===== src/rtl/regfile_write_arbiter.sv =====
// regfile_write_arbiter: writer side of the RegFile write port.
// Collects writeback (MEM/WB) and JAL link writes, queues them in program order and
// drives the RegFile write port at one write per cycle.
// Optional feature: define WB_BYPASS_EN to enable pending-write forwarding to ID-stage
// readers (lookupHit/lookupData). Without it the lookup outputs are tied to 0.

module regfile_write_arbiter #(
    parameter int unsigned DEPTH = 4,
    parameter int unsigned AW    = 5,
    parameter int unsigned DW    = 32
) (
    input  logic                     CLK,
    input  logic                     Reset,
    input  logic                     wbValid,
    input  logic [AW-1:0]            wbAddress,
    input  logic [DW-1:0]            wbData,
    output logic                     wbReady,
    input  logic                     jalValid,
    input  logic [DW-1:0]            jalData,
    output logic                     jalReady,
    output logic                     regShouldWrite,
    output logic [AW-1:0]            regWriteAddress,
    output logic [DW-1:0]            writeData,
    output logic                     isJal,
    output logic [DW-1:0]            regWriteData_jal,
    input  logic [AW-1:0]            lookupAddress1,
    input  logic [AW-1:0]            lookupAddress2,
    output logic                     lookupHit1,
    output logic                     lookupHit2,
    output logic [DW-1:0]            lookupData1,
    output logic [DW-1:0]            lookupData2,
    output logic [$clog2(DEPTH):0]   pendingCount
);

    localparam int unsigned PW = $clog2(DEPTH);
    localparam int unsigned CW = PW + 1;
    localparam logic [AW-1:0] LinkReg = AW'(31);

    logic [AW-1:0] addrMem [DEPTH];
    logic [DW-1:0] dataMem [DEPTH];

    logic [PW-1:0] headQ, headD;
    logic [PW-1:0] tailQ, tailD;
    logic [CW-1:0] countQ, countD;
    logic [CW-1:0] free;
    logic [PW-1:0] jalSlot;
    logic          wbPush;
    logic          jalPush;
    logic          pop;

    // Readiness depends only on the registered count; a same-cycle pop does not free a slot.
    always_comb begin
        free     = CW'(DEPTH) - countQ;
        wbReady  = (free >= CW'(1));
        jalReady = (free >= (wbValid ? CW'(2) : CW'(1)));
        // Address-0 requests handshake but never occupy a slot.
        wbPush   = wbValid && wbReady && (wbAddress != '0);
        jalPush  = jalValid && jalReady;
        pop      = (countQ != '0);
        // WB belongs to the older instruction, so it takes the first free slot.
        jalSlot  = wbPush ? tailQ + PW'(1) : tailQ;
        tailD    = tailQ + PW'(wbPush) + PW'(jalPush);
        headD    = pop ? headQ + PW'(1) : headQ;
        countD   = countQ - CW'(pop) + CW'(wbPush) + CW'(jalPush);
    end

    // Queue storage; contents need no reset since occupancy is tracked by the count.
    always_ff @(posedge CLK) begin
        if (wbPush) begin
            addrMem[tailQ] <= wbAddress;
            dataMem[tailQ] <= wbData;
        end
        if (jalPush) begin
            addrMem[jalSlot] <= LinkReg;
            dataMem[jalSlot] <= jalData;
        end
    end

    // Pointers, count and the registered write port; the head is popped every non-empty cycle.
    always_ff @(posedge CLK or posedge Reset) begin
        if (Reset) begin
            headQ           <= '0;
            tailQ           <= '0;
            countQ          <= '0;
            regShouldWrite  <= 1'b0;
            regWriteAddress <= '0;
            writeData       <= '0;
        end else begin
            headQ  <= headD;
            tailQ  <= tailD;
            countQ <= countD;
            if (pop) begin
                regShouldWrite  <= 1'b1;
                regWriteAddress <= addrMem[headQ];
                writeData       <= dataMem[headQ];
            end else begin
                regShouldWrite  <= 1'b0;
            end
        end
    end

    assign pendingCount     = countQ;
    assign isJal            = 1'b0;
    assign regWriteData_jal = '0;

`ifdef WB_BYPASS_EN
    // Newest pending value for addr: output register first, then queue entries oldest to
    // newest so later matches override earlier ones.
    function automatic logic [DW:0] lookupPending(input logic [AW-1:0] addr);
        logic          hit;
        logic [DW-1:0] data;
        logic [PW-1:0] idx;
        hit  = 1'b0;
        data = '0;
        if (regShouldWrite && (regWriteAddress == addr)) begin
            hit  = 1'b1;
            data = writeData;
        end
        for (int i = 0; i < int'(DEPTH); i++) begin
            idx = headQ + PW'(i);
            if ((CW'(i) < countQ) && (addrMem[idx] == addr)) begin
                hit  = 1'b1;
                data = dataMem[idx];
            end
        end
        if (addr == '0) begin
            hit  = 1'b0;
            data = '0;
        end
        return {hit, data};
    endfunction

    // Forwarding lookups for the two ID-stage read ports.
    always_comb begin
        {lookupHit1, lookupData1} = lookupPending(lookupAddress1);
        {lookupHit2, lookupData2} = lookupPending(lookupAddress2);
    end
`else
    logic unusedLookup;
    assign unusedLookup = ^{lookupAddress1, lookupAddress2};
    assign lookupHit1   = 1'b0;
    assign lookupHit2   = 1'b0;
    assign lookupData1  = '0;
    assign lookupData2  = '0;
`endif

endmodule

===== config.mk =====
export PLATFORM = asap7
export DESIGN_NAME = regfile_write_arbiter
export DESIGN_NICKNAME = d
export VERILOG_FILES = /design/src/rtl/regfile_write_arbiter.sv
export SDC_FILE = /design/constraint.sdc
export NUM_CORES = 1
export LEC_CHECK = 0
export BUFFER_PORTS_ARGS = -buffer_cell BUFx2_ASAP7_75t_R
export CELL_PAD_IN_SITES_DETAIL_PLACEMENT = 1
export CELL_PAD_IN_SITES_GLOBAL_PLACEMENT = 1
export CORE_MARGIN = 2.5
export CORE_UTILIZATION = 48
export CORNER = BC
export DETAILED_ROUTE_END_ITERATION = 8
export PLACE_DENSITY_LB_ADDON = 0.1
export SETUP_SLACK_MARGIN = 40.0
export SYNTH_ARGS = -nofsm -noshare
export SYNTH_HDL_FRONTEND = slang
export SYNTH_SLANG_ARGS = --single-unit

===== constraint.sdc =====
# times in ps, capacitances in fF
create_clock -name CLK -period 900 [get_ports CLK]
set_input_delay 90 -clock CLK [delete_from_list [all_inputs] [get_ports CLK]]
set_output_delay 90 -clock CLK [all_outputs]
set_load 3 [all_outputs]

==> summary.txt, run 1 <==
Count of endpoints failing setup in the final report -> 0
Worst-case clock buffer depth -> 2
Unrepaired setup endpoints after global routing -> false
Antenna Violating Nets Remaining -> 0
Arrival time of data at the critical path endpoint -> 556 ps
Maximum fanout encountered on the critical timing path -> 64
Setup Buffers After CTS -> 0
Quantity of I/O buffers inserted on ports -> 115
Worst reg2reg setup slack -> 400 ps
Clock buffer count from CTS -> 17
Pin count of the biggest net entering global routing -> 77
Critical Path Sink Type -> register
Detailed-router iteration count before antenna repair -> 4
Initial core utilization -> 0.493
Routed wire per std cell -> 3.09 µm
Slew of the pin with the lowest slew margin -> 240 ps
Normalized max-slew margin -> 0.249
Overflow left after global routing -> 0
Final hold violation count -> 0
Die width -> 23.3 µm
Req. time, crit path -> 955 ps
Multi-input combinational cell area -> 77.7 µm²
Slowest cell delay on critical path -> 112 ps
Shortest period the worst path allows -> 500 ps
Number of core rows -> 66
CP bufs+invs -> 2
Die Area -> 541 µm²
Cts hold-fix bufs -> 0
Slowest cell on the critical path -> NAND2x2_ASAP7_75t_R
Total number of clock tree sinks -> 193
Max-capacitance violation count -> 0
Via count of the first global-routing pass -> 11100
Post-synthesis cell area -> 160 µm²
Final worst hold slack -> 41.6 ps
Clk Tree Root Cell -> BUFx4_ASAP7_75t_R
ANT cells -> 0
1st-iter DRT viols -> 434
Wire length of the first global-routing pass -> 6.61 mm
Seq/Total Area, Yosys -> 0.376
Synthesized area per cell -> 0.125 µm²
Synth Warn # -> 1
Hold Path Class -> primary input to register
Worst Setup Start Kind -> register
Clock-pin slew of the registers on the worst-case setup and hold paths -> 16 ps
Clock tree from TritonCTS -> built
Category of cells accounting for the largest share of critical-path delay -> simple AND/OR/NAND/NOR gates
Cells along the critical path -> OR4x2 -> NAND3x1 -> BUFx3 -> FAx1 -> BUFx3 -> NAND2x2 -> AO21x1 -> OA21x2
Pins Over Slew Limit -> 0
Placeable core region -> 324 µm²
Count of distinct cell types in the synthesized netlist -> 32
Maximum clock frequency -> 2000 MHz
HPWL after detailed placement -> 2.84 mm
Cell area power density -> 13300 nW/µm²
Total negative slack for setup checks -> 0 ps
Die Height -> 23.3 µm
Seq. cell area -> 60.2 µm²
# IOs -> 225
Post-synthesis sequential element count -> 193
Run status -> finished, final reports clean
Post-route clock skew -> 3.82 ps
Count of cells along the worst hold path -> 2
H-tree levels -> 4
Placer's final routability congestion estimate -> 0.538
Startpoint of the lowest-slack register-to-register path -> pendingCount[1]
Count of mapped cells out of synthesis -> 1280
Layout Nets -> 1434
Hold Startpoint -> jalData[2]
Avg Vias per Cell -> 8.10
Number of design rule violations left after detail routing -> 0
Synthesis-to-finish area growth -> 5.52%
Share of layout cells above drive strength 1 -> 0.326
Number of vias in the routed layout -> 12100
Worst-skew pair later-pin latency -> 65 ps
Class of the most critical setup path -> register to register
Most prevalent standard cell on the critical path -> BUFx3_ASAP7_75t_R
Routed wire length -> 4.61 mm
Final Util -> 0.521
Number of fill cells in the layout -> 2327
VDD IR max -> 3.32 mV
End point of the most critical hold path -> dataMem[2][2]
GRT Total Usage -> 0.0994
Tcrit/Tclk final -> 0.556
Worst R2R End -> dataMem[1][15]
Gates resized, CTS repair -> 0
Number of cells traversed by the worst register-to-register path -> 8
Leakage power figure -> 0.0873 µW
==> cells by family (layout without fill, tap and decap cells) <==
| family | count (synthesis) | count (layout) | share of synthesized area |
|---|---|---|---|
| AOI/OAI and AO/OA | 502 | 502 | 0.344 |
| buffers and inverters | 341 | 280 | 0.138 |
| other | 2 | 144 | 0.000547 |
| xor gates and xnor gates | 7 | 7 | 0.00711 |
| adders and majority gates | 2 | 2 | 0.00255 |
| and+or+nand+nor | 233 | 233 | 0.132 |
| DFF | 193 | 193 | 0.376 |
==> how the worst max path moves through the flow <==
stage               startpoint        endpoint  slack (ps)  cells after the start
6_report       pendingCount[1]  dataMem[1][15]         400                      8
3_5_place_dp           wbValid  dataMem[1][14]         360                     10
2_1_floorplan          wbValid  dataMem[1][23]         568                     10
3_3_place_gp           wbValid  dataMem[1][14]         360                     10
5_1_grt        pendingCount[1]  dataMem[1][15]         390                      8
4_1_cts        pendingCount[1]  dataMem[1][14]         405                      8
==> registers in the layout (all words and copies together) (netlist names) <==
register         cells
addrMem             20
dataMem            128
headQ                2
pendingCount         3
regShouldWrite       1
regWriteAddress      5
tailQ                2
writeData           32
==> layer usage <==
layer / wire length, µm / part of all wire / vias up / track usage
M1: - / - / 4374 / -
M5: 217 / 0.047 / 0 / 0.0306
M4: 548 / 0.12 / 148 / 0.0442
M6: 0 / 0 / 0 / 0
M3: 2120 / 0.46 / 753 / 0.194
M2: 1730 / 0.38 / 6824 / 0.216
M7: 0 / 0 / - / 0
==> metrics by stage <==
step,instances,worst slack (ps),area (µm²),power [µW]
2_1_floorplan,1422,568,166,1810
3_3_place_gp,1462,360,163,1930
3_5_place_dp,1462,360,163,1940
4_1_cts,1493,405,169,2240
5_1_grt,1493,390,169,2310
6_report,1493,400,169,2240
==> power by group <==
part | total [µW] | internal (µW) | switching, µW | leakage, µW
Sequential | 756 | 639 | 117 | 0.0270
Combinational | 1180 | 613 | 566 | 0.0547
Clock | 302 | 177 | 124 | 0.00563
Total | 2240 | 1430 | 807 | 0.0873
==> worst reg2reg max path, stage by stage (launching register included) <==
cell	delay [ps]
DFFASRHQNx1_ASAP7_75t_R	61
OR4x2_ASAP7_75t_R	77
NAND3x1_ASAP7_75t_R	59
BUFx3_ASAP7_75t_R	43
FAx1_ASAP7_75t_R	34
BUFx3_ASAP7_75t_R	38
NAND2x2_ASAP7_75t_R	117
AO21x1_ASAP7_75t_R	47
OA21x2_ASAP7_75t_R	16
==> placed cells by master, fill, tap and decap left out, types with 20 or more instances in the layout <==
master	synthesis	layout
AND4x1_ASAP7_75t_R	32	32
OA21x2_ASAP7_75t_R	169	169
AO21x1_ASAP7_75t_R	131	131
AND3x1_ASAP7_75t_R	36	36
INVx1_ASAP7_75t_R	122	122
AO221x1_ASAP7_75t_R	92	92
OR2x2_ASAP7_75t_R	20	20
OA211x2_ASAP7_75t_R	77	77
AOI21x1_ASAP7_75t_R	31	31
DFFHQNx1_ASAP7_75t_R	148	148
NAND2x1_ASAP7_75t_R	128	127
TIELOx1_ASAP7_75t_R	1	99
BUFx2_ASAP7_75t_R	194	117
TIEHIx1_ASAP7_75t_R	1	45
DFFASRHQNx1_ASAP7_75t_R	45	45
==> synthesized netlist by cell type <==
master / n / area (µm²)
DFFHQNx1_ASAP7_75t_R: 148 / 43.2
OR2x2_ASAP7_75t_R: 20 / 1.75
AND4x1_ASAP7_75t_R: 32 / 3.27
FAx1_ASAP7_75t_R: 2 / 0.408
OR3x1_ASAP7_75t_R: 4 / 0.350
INVx1_ASAP7_75t_R: 122 / 5.34
XNOR2x2_ASAP7_75t_R: 5 / 0.802
NAND3x1_ASAP7_75t_R: 1 / 0.160
TIELOx1_ASAP7_75t_R: 1 / 0.0437
OA211x2_ASAP7_75t_R: 77 / 8.98
BUFx2_ASAP7_75t_R: 194 / 14.1
TIEHIx1_ASAP7_75t_R: 1 / 0.0437
XNOR2x1_ASAP7_75t_R: 1 / 0.175
AND3x1_ASAP7_75t_R: 36 / 3.15
DFFASRHQNx1_ASAP7_75t_R: 45 / 17.1
AND2x2_ASAP7_75t_R: 7 / 0.612
INVx6_ASAP7_75t_R: 1 / 0.117
XOR2x2_ASAP7_75t_R: 1 / 0.160
OR5x1_ASAP7_75t_R: 1 / 0.117
NOR2x1_ASAP7_75t_R: 1 / 0.0875
OA21x2_ASAP7_75t_R: 169 / 17.2
BUFx6f_ASAP7_75t_R: 7 / 1.02
AO221x1_ASAP7_75t_R: 92 / 13.4
INVx3_ASAP7_75t_R: 1 / 0.0729
AOI21x1_ASAP7_75t_R: 31 / 3.62
INVx2_ASAP7_75t_R: 1 / 0.0583
AO32x2_ASAP7_75t_R: 2 / 0.262
AO21x1_ASAP7_75t_R: 131 / 11.5
NAND2x2_ASAP7_75t_R: 2 / 0.292
NAND2x1_ASAP7_75t_R: 128 / 11.2
OR4x2_ASAP7_75t_R: 1 / 0.117
BUFx3_ASAP7_75t_R: 15 / 1.31
==> final cells by class <==
class / instances / share of cell area
clock buffer: 27 / 0.0334
clock inverter: 4 / 0.00199
inverter: 125 / 0.0331
multi-input combinational: 744 / 0.460
sequential: 193 / 0.357
tap: 132 / 0.0228
tie: 144 / 0.0373
timing repair buffer: 124 / 0.0547
Note: power is estimated with default switching activity, not from simulation.
==> run 2, diff against run 1 <==
--- a/config.mk
+++ b/config.mk
@@ -9,7 +9,7 @@
 export CELL_PAD_IN_SITES_DETAIL_PLACEMENT = 1
 export CELL_PAD_IN_SITES_GLOBAL_PLACEMENT = 1
 export CORE_MARGIN = 2.5
-export CORE_UTILIZATION = 48
+export CORE_UTILIZATION = 40
 export CORNER = BC
 export DETAILED_ROUTE_END_ITERATION = 8
 export PLACE_DENSITY_LB_ADDON = 0.1
==> constraint.sdc (replaced) <==
# times in ps, capacitances in fF
create_clock -name CLK -period 400 [get_ports CLK]
set_input_delay 40 -clock CLK [delete_from_list [all_inputs] [get_ports CLK]]
set_output_delay 40 -clock CLK [all_outputs]
set_load 3 [all_outputs]
==> summary.txt, run 2 (same netlist as run 1, synthesis figures left out) <==
Routed wire length -> 4.96 mm (+7.4%)
Top Registers -> dataMem x128, writeData x32, addrMem x20
Worst setup slack after layout -> 60.4 ps (-339 ps)
Initial core utilization -> 0.407 (-0.0860)
Pins Over Slew Limit -> 0 (unchanged)
Number of vias in the routed layout -> 12700 (+5.0%)
Share of layout cells above drive strength 1 -> 0.374 (+0.0483)
Total number of clock tree sinks -> 193 (unchanged)
Routed wire per std cell -> 3.07 µm (-0.52%)
Antenna Violating Nets Remaining -> 0 (unchanged)
Slew of the pin with the lowest slew margin -> 147 ps (-93.0 ps)
Count of endpoints failing setup in the final report -> 0 (unchanged)
Worst-skew pair later-pin latency -> 66 ps (about the same)
Max FFs per register -> 128 (unchanged)
Arrival time of data at the critical path endpoint -> 400 ps (-156 ps)
Worst Setup Start Kind -> register
Unrepaired setup endpoints after global routing -> false
Gates resized, CTS repair -> 0 (unchanged)
Hold Startpoint -> jalData[15]
Die Area -> 625 µm² (+16%)
Worst setup startpoint -> pendingCount[1]
Hold Path Class -> primary input to register
Via count of the first global-routing pass -> 11400 (+3.4%)
Critical Path Sink Type -> register
Setup Buffers After CTS -> 0 (unchanged)
Wire length of the first global-routing pass -> 7.03 mm (+6.5%)
Normalized max-slew margin -> 0.540 (+0.291)
Pin count of the biggest net entering global routing -> 78 (+1.3%)
Synthesis-to-finish area growth -> 10.4%
Number of core rows -> 73 (+11%)
Total negative slack for setup checks -> 0 ps (unchanged)
HPWL after detailed placement -> 3.10 mm (+9.3%)
Worst-case clock buffer depth -> 2 (unchanged)
Cell area power density -> 28400 nW/µm² (+110%)
Clock buffer count from CTS -> 17 (unchanged)
Avg Vias per Cell -> 7.88 (-2.8%)
Final hold violation count -> 0 (unchanged)
Max-capacitance violation count -> 0 (unchanged)
Number of design rule violations left after detail routing -> 0 (unchanged)
Req. time, crit path -> 461 ps (-495 ps)
Die width -> 25.0 µm (+7.5%)
Post-detailed-placement cell area -> 165 µm² (+1.6%)
Post-route clock skew -> 4.40 ps (+0.589 ps)
Run status -> finished, final reports clean
VDD IR max -> 6.77 mV (+100%)
Placer's final routability congestion estimate -> 0.543 (+1.0%)
1st-iter DRT viols -> 375 (-14%)
Clk Tree Root Cell -> BUFx4_ASAP7_75t_R
Number of fill cells in the layout -> 2663 (+14%)
Tcrit/Tclk final -> 0.849 (+0.293)
Die Height -> 25.0 µm (+7.5%)
Clock-pin slew of the registers on the worst-case setup and hold paths -> 14 ps (-2 ps)
Cell Count Post-Placement -> 1497 (+2.4%)
Layout Nets -> 1538 (+7.3%)
Overflow left after global routing -> 0 (unchanged)
Top library cells by usage in the layout, fill and taps aside -> BUFx2_ASAP7_75t_R, OA21x2_ASAP7_75t_R, DFFHQNx1_ASAP7_75t_R
Design area -> 177 µm² (+4.7%)
Detailed-router iteration count before antenna repair -> 4 (unchanged)
Cts hold-fix bufs -> 70 (+70)
GRT Total Usage -> 0.0924 (-0.00698)
Final non-filler cell total -> 1612 (+8.0%)
Power after layout -> 5010 µW (+120%)
Pre-CTS setup slack -> 34.3 ps (-325 ps)
Seq. cell area -> 60.2 µm² (unchanged)
Leading cell type in the layout, fill and taps excluded -> BUFx2_ASAP7_75t_R
Class of the most critical setup path -> register to register
Quantity of I/O buffers inserted on ports -> 115 (unchanged)
Maximum fanout encountered on the critical timing path -> 20 (-69%)
Clock tree from TritonCTS -> built
Startpoint of the lowest-slack register-to-register path -> pendingCount[1]
H-tree levels -> 4 (unchanged)
# IOs -> 225 (unchanged)
Multi-input combinational cell area -> 77.7 µm² (unchanged)
Leakage power figure -> 0.0922 µW (+5.6%)
Placeable core region -> 393 µm² (+21%)
Shortest period the worst path allows -> 340 ps (-161 ps)
ANT cells -> 0 (unchanged)
Biggest register -> dataMem
Maximum clock frequency -> 2940 MHz (+47%)
-- run 2: changes by cell type in the layout (fill, tap and decap cells not counted), sizes merged --
cell / delta
INV: +2
BUF: +103
-- run 2: worst max-delay path: stages (launching register included) --
cell                     delay [ps]
DFFASRHQNx1_ASAP7_75t_R          61
NAND2x1_ASAP7_75t_R              17
OA211x2_ASAP7_75t_R              47
INVx6_ASAP7_75t_R                12
FAx1_ASAP7_75t_R                 58
NAND2x1_ASAP7_75t_R              58
BUFx6f_ASAP7_75t_R               35
AO21x1_ASAP7_75t_R               20
OA21x2_ASAP7_75t_R               16
-- run 2: through the flow --
step | hold slack [ps] | utilization
2_1_floorplan | 44.4 | -
3_3_place_gp | 45.3 | 0.421
3_5_place_dp | 45.5 | 0.421
4_1_cts | 0.0376 | 0.447
5_1_grt | 0.0967 | 0.450
6_report | 4.27 | 0.450
-- run 2: power by group --
group	internal (µW)	switching, µW
combinational	1380	1360
clock	333	282
sequential	1440	213
total	3150	1860
-- run 2: layout make-up --
type                            count  share of cell area
Timing Repair Buffer              228              0.0985
Clock inverter                      6             0.00281
Clock buffer                       26              0.0269
Inverter                          125              0.0316
Tie cell                          144              0.0356
Sequential cell                   193               0.341
Multi-Input combinational cell    744               0.440
Tap cell                          146              0.0241
-- run 2: worst paths after layout --
| check | end | slack (ps) | cells after the start |
|---|---|---|---|
| worst max-delay path | dataMem[3][8] | 60 | 8 |
| worst min register to register | dataMem[1][11] | 46 | 2 |
| max in group asynchronous | regWriteAddress[2] | 350 | 3 |
| min in group asynchronous | regShouldWrite | 7 | 3 |
| worst min-delay path | dataMem[2][15] | 4 | 3 |
| worst max register to register | dataMem[3][8] | 60 | 8 |
-- run 2: per-layer routing --
layer | global-route usage | wire length, µm
M5 | 0.0276 | 205
M2 | 0.212 | 1920
M6 | 0 | 0
M4 | 0.0325 | 549
M3 | 0.179 | 2280
M7 | 0 | 0
==> run 3, diff against run 2 <==
--- a/config.mk
+++ b/config.mk
@@ -9,7 +9,7 @@
 export CELL_PAD_IN_SITES_DETAIL_PLACEMENT = 1
 export CELL_PAD_IN_SITES_GLOBAL_PLACEMENT = 1
 export CORE_MARGIN = 2.5
-export CORE_UTILIZATION = 40
+export CORE_UTILIZATION = 45
 export CORNER = BC
 export DETAILED_ROUTE_END_ITERATION = 8
 export PLACE_DENSITY_LB_ADDON = 0.1
==> constraint.sdc (replaced) <==
# times in ps, capacitances in fF
create_clock -name CLK -period 315 [get_ports CLK]
set_input_delay 31.5 -clock CLK [delete_from_list [all_inputs] [get_ports CLK]]
set_output_delay 31.5 -clock CLK [all_outputs]
set_load 3 [all_outputs]
==> summary.txt, run 3 (same netlist as run 1, synthesis figures left out) <==
Wire length of the first global-routing pass -> 6.99 mm (-0.70%)
Tcrit/Tclk final -> 0.884 (+0.0352)
Worst setup slack after layout -> 36.5 ps (-23.9 ps)
Layout Nets -> 1570 (+2.1%)
Overflow left after global routing -> 0 (unchanged)
HPWL after detailed placement -> 3.09 mm (-0.50%)
Final hold violation count -> 0 (unchanged)
Placeable core region -> 350 µm² (-11%)
Proportion of power drawn by the clock network -> 0.119 (-0.004)
Slowest cell delay on critical path -> 62 ps (about the same)
Routed wire per std cell -> 2.96 µm (-3.8%)
Switching component of the power -> 2340 µW (+26%)
Clock buffer count from CTS -> 17 (unchanged)
Die width -> 23.9 µm (-4.6%)
Total number of clock tree sinks -> 193 (unchanged)
CP bufs+invs -> 1 (-1)
Shortest period the worst path allows -> 279 ps (-61.1 ps)
Top library cells by usage in the layout, fill and taps aside -> BUFx2_ASAP7_75t_R, OA21x2_ASAP7_75t_R, DFFHQNx1_ASAP7_75t_R
Max-capacitance violation count -> 0 (unchanged)
Initial core utilization -> 0.457 (+0.0496)
Worst reg2reg setup slack -> 36 ps (-24 ps)
Run status -> finished, final reports clean
Post-route clock skew -> 4.63 ps (+0.225 ps)
Placer's final routability congestion estimate -> 0.544 (about the same)
VDD IR max -> 10.9 mV (+62%)
Pins Over Slew Limit -> 0 (unchanged)
Worst Setup Start Kind -> register
Normalized max-slew margin -> 0.429 (-0.111)
Slew of the pin with the lowest slew margin -> 183 ps (+35.5 ps)
Avg Vias per Cell -> 7.80 (-1.1%)
Unrepaired setup endpoints after global routing -> true
H-tree levels -> 4 (unchanged)
Clock tree from TritonCTS -> built
Biggest register -> dataMem
Pre-CTS setup slack -> 29.8 ps (-4.53 ps)
Number of core rows -> 69 (-5.5%)
Die Area -> 569 µm² (-8.9%)
Worst-case clock buffer depth -> 2 (unchanged)
Detailed-router iteration count before antenna repair -> 4 (unchanged)
Number of design rule violations left after detail routing -> 0 (unchanged)
Cells along the critical path -> NAND2x1 -> OA211x2 -> INVx6 -> AO32x2 -> NAND2x2 -> OA21x2
Slowest cell on the critical path -> NAND2x2_ASAP7_75t_R
Leakage power figure -> 0.0947 µW (+2.7%)
Number of vias in the routed layout -> 12800 (+0.39%)
Arrival time of data at the critical path endpoint -> 332 ps (-68 ps)
Worst-skew pair later-pin latency -> 65 ps (about the same)
Share of total power in combinational logic -> 0.553 (+0.005)
Clock-pin slew of the registers on the worst-case setup and hold paths -> 15 ps (about the same)
Max FFs per register -> 128 (unchanged)
# IOs -> 225 (unchanged)
Synthesis-to-finish area growth -> 12.2%
Routed wire length -> 4.84 mm (-2.4%)
Share of layout cells above drive strength 1 -> 0.389 (+0.0140)
1st-iter DRT viols -> 404 (+7.7%)
Critical Path Sink Type -> register
Antenna Violating Nets Remaining -> 0 (unchanged)
ANT cells -> 0 (unchanged)
Pin count of the biggest net entering global routing -> 76 (-2.6%)
Clk Tree Root Cell -> BUFx4_ASAP7_75t_R
Category of cells accounting for the largest share of critical-path delay -> compound AO/OA/AOI/OAI gates
Maximum clock frequency -> 3590 MHz (+22%)
Req. time, crit path -> 369 ps (-92 ps)
Hold Path Class -> primary input to register
Via count of the first global-routing pass -> 11600 (+1.7%)
Final Util -> 0.513 (+0.0629)
Quantity of I/O buffers inserted on ports -> 115 (unchanged)
GRT Total Usage -> 0.0999 (+0.00743)
Leading cell type in the layout, fill and taps excluded -> BUFx2_ASAP7_75t_R
Class of the most critical setup path -> register to register
Die Height -> 23.9 µm (-4.6%)
Switching Fraction -> 0.367 (-0.00328)
Internal power consumption -> 4030 µW (+28%)
Total negative slack for setup checks -> 0 ps (unchanged)
Cell area power density -> 35500 nW/µm² (+25%)
Share of power burned in registers -> 0.328 (-0.002)
Top Registers -> dataMem x128, writeData x32, addrMem x20
Count of endpoints failing setup in the final report -> 0 (unchanged)
Maximum fanout encountered on the critical timing path -> 32 (+60%)
==> run 3: path summary, 6_finish.rpt <==
check                      cells past startpoint             from                 end
hold / removal                                 4      jalData[27]      dataMem[0][27]
setup / recovery                               6  pendingCount[0]      dataMem[2][20]
setup reg to reg                               6  pendingCount[0]      dataMem[2][20]
hold reg to reg                                2    dataMem[1][1]       dataMem[1][1]
max in group asynchronous                      4            Reset  regWriteAddress[3]
min in group asynchronous                      4            Reset      regShouldWrite
==> run 3: power by group through the flow <==
stage	Clock (µW)	Combinational [µW]	Sequential [µW]
2_1_floorplan	0	3070	2100
3_3_place_gp	0	3450	2120
3_5_place_dp	0	3470	2130
4_1_cts	764	3520	2090
5_1_grt	788	3690	2120
6_report	758	3530	2090
==> run 3: worst reg2reg max path, stage by stage, from the launching register on <==
cell and delay [ps]:
DFFASRHQNx1_ASAP7_75t_R 55, NAND2x1_ASAP7_75t_R 19, OA211x2_ASAP7_75t_R 33, INVx6_ASAP7_75t_R 10, AO32x2_ASAP7_75t_R 46, NAND2x2_ASAP7_75t_R 63
OA21x2_ASAP7_75t_R 43
==> run 3: metal layers <==
layer,up-vias,global-route usage,wire (µm)
M1,4646,-,-
M2,7076,0.224,1810
M3,879,0.199,2240
M4,152,0.0324,570
M5,0,0.0293,217
M6,0,0,0
M7,-,0,0
==> run 3: area by class of cell <==
cell class | count | area, µm²
Inverter | 125 | 5.58
Sequential cell | 193 | 60.2
Tie cell | 144 | 6.30
Timing Repair Buffer | 260 | 20.5
Tap cell | 138 | 4.02
Multi-Input combinational cell | 744 | 77.8
Clock buffer | 29 | 4.86
Clock inverter | 3 | 0.233
Fill cell | 2588 | 171
==> run 3: what timing repair did <==
item,CTS,global route
endpoints found under the setup margin,50,82
pin swaps,0,1
gates resized for setup,6,2
setup buffers,1,2
hold endpoints to repair,150,0
hold buffers,103,0
==> run 3: per-stage QoR <==
step | total power, µW | hold WS (ps) | instances | area (µm²)
after global routing | 6590 | 0.992 | 1636 | 180
after global placement | 5570 | 45.4 | 1498 | 166
after floorplan | 5170 | 37.1 | 1422 | 166
final | 6380 | 4.44 | 1636 | 180
after detailed placement | 5600 | 45.5 | 1498 | 166
after CTS | 6380 | 2.60 | 1634 | 179
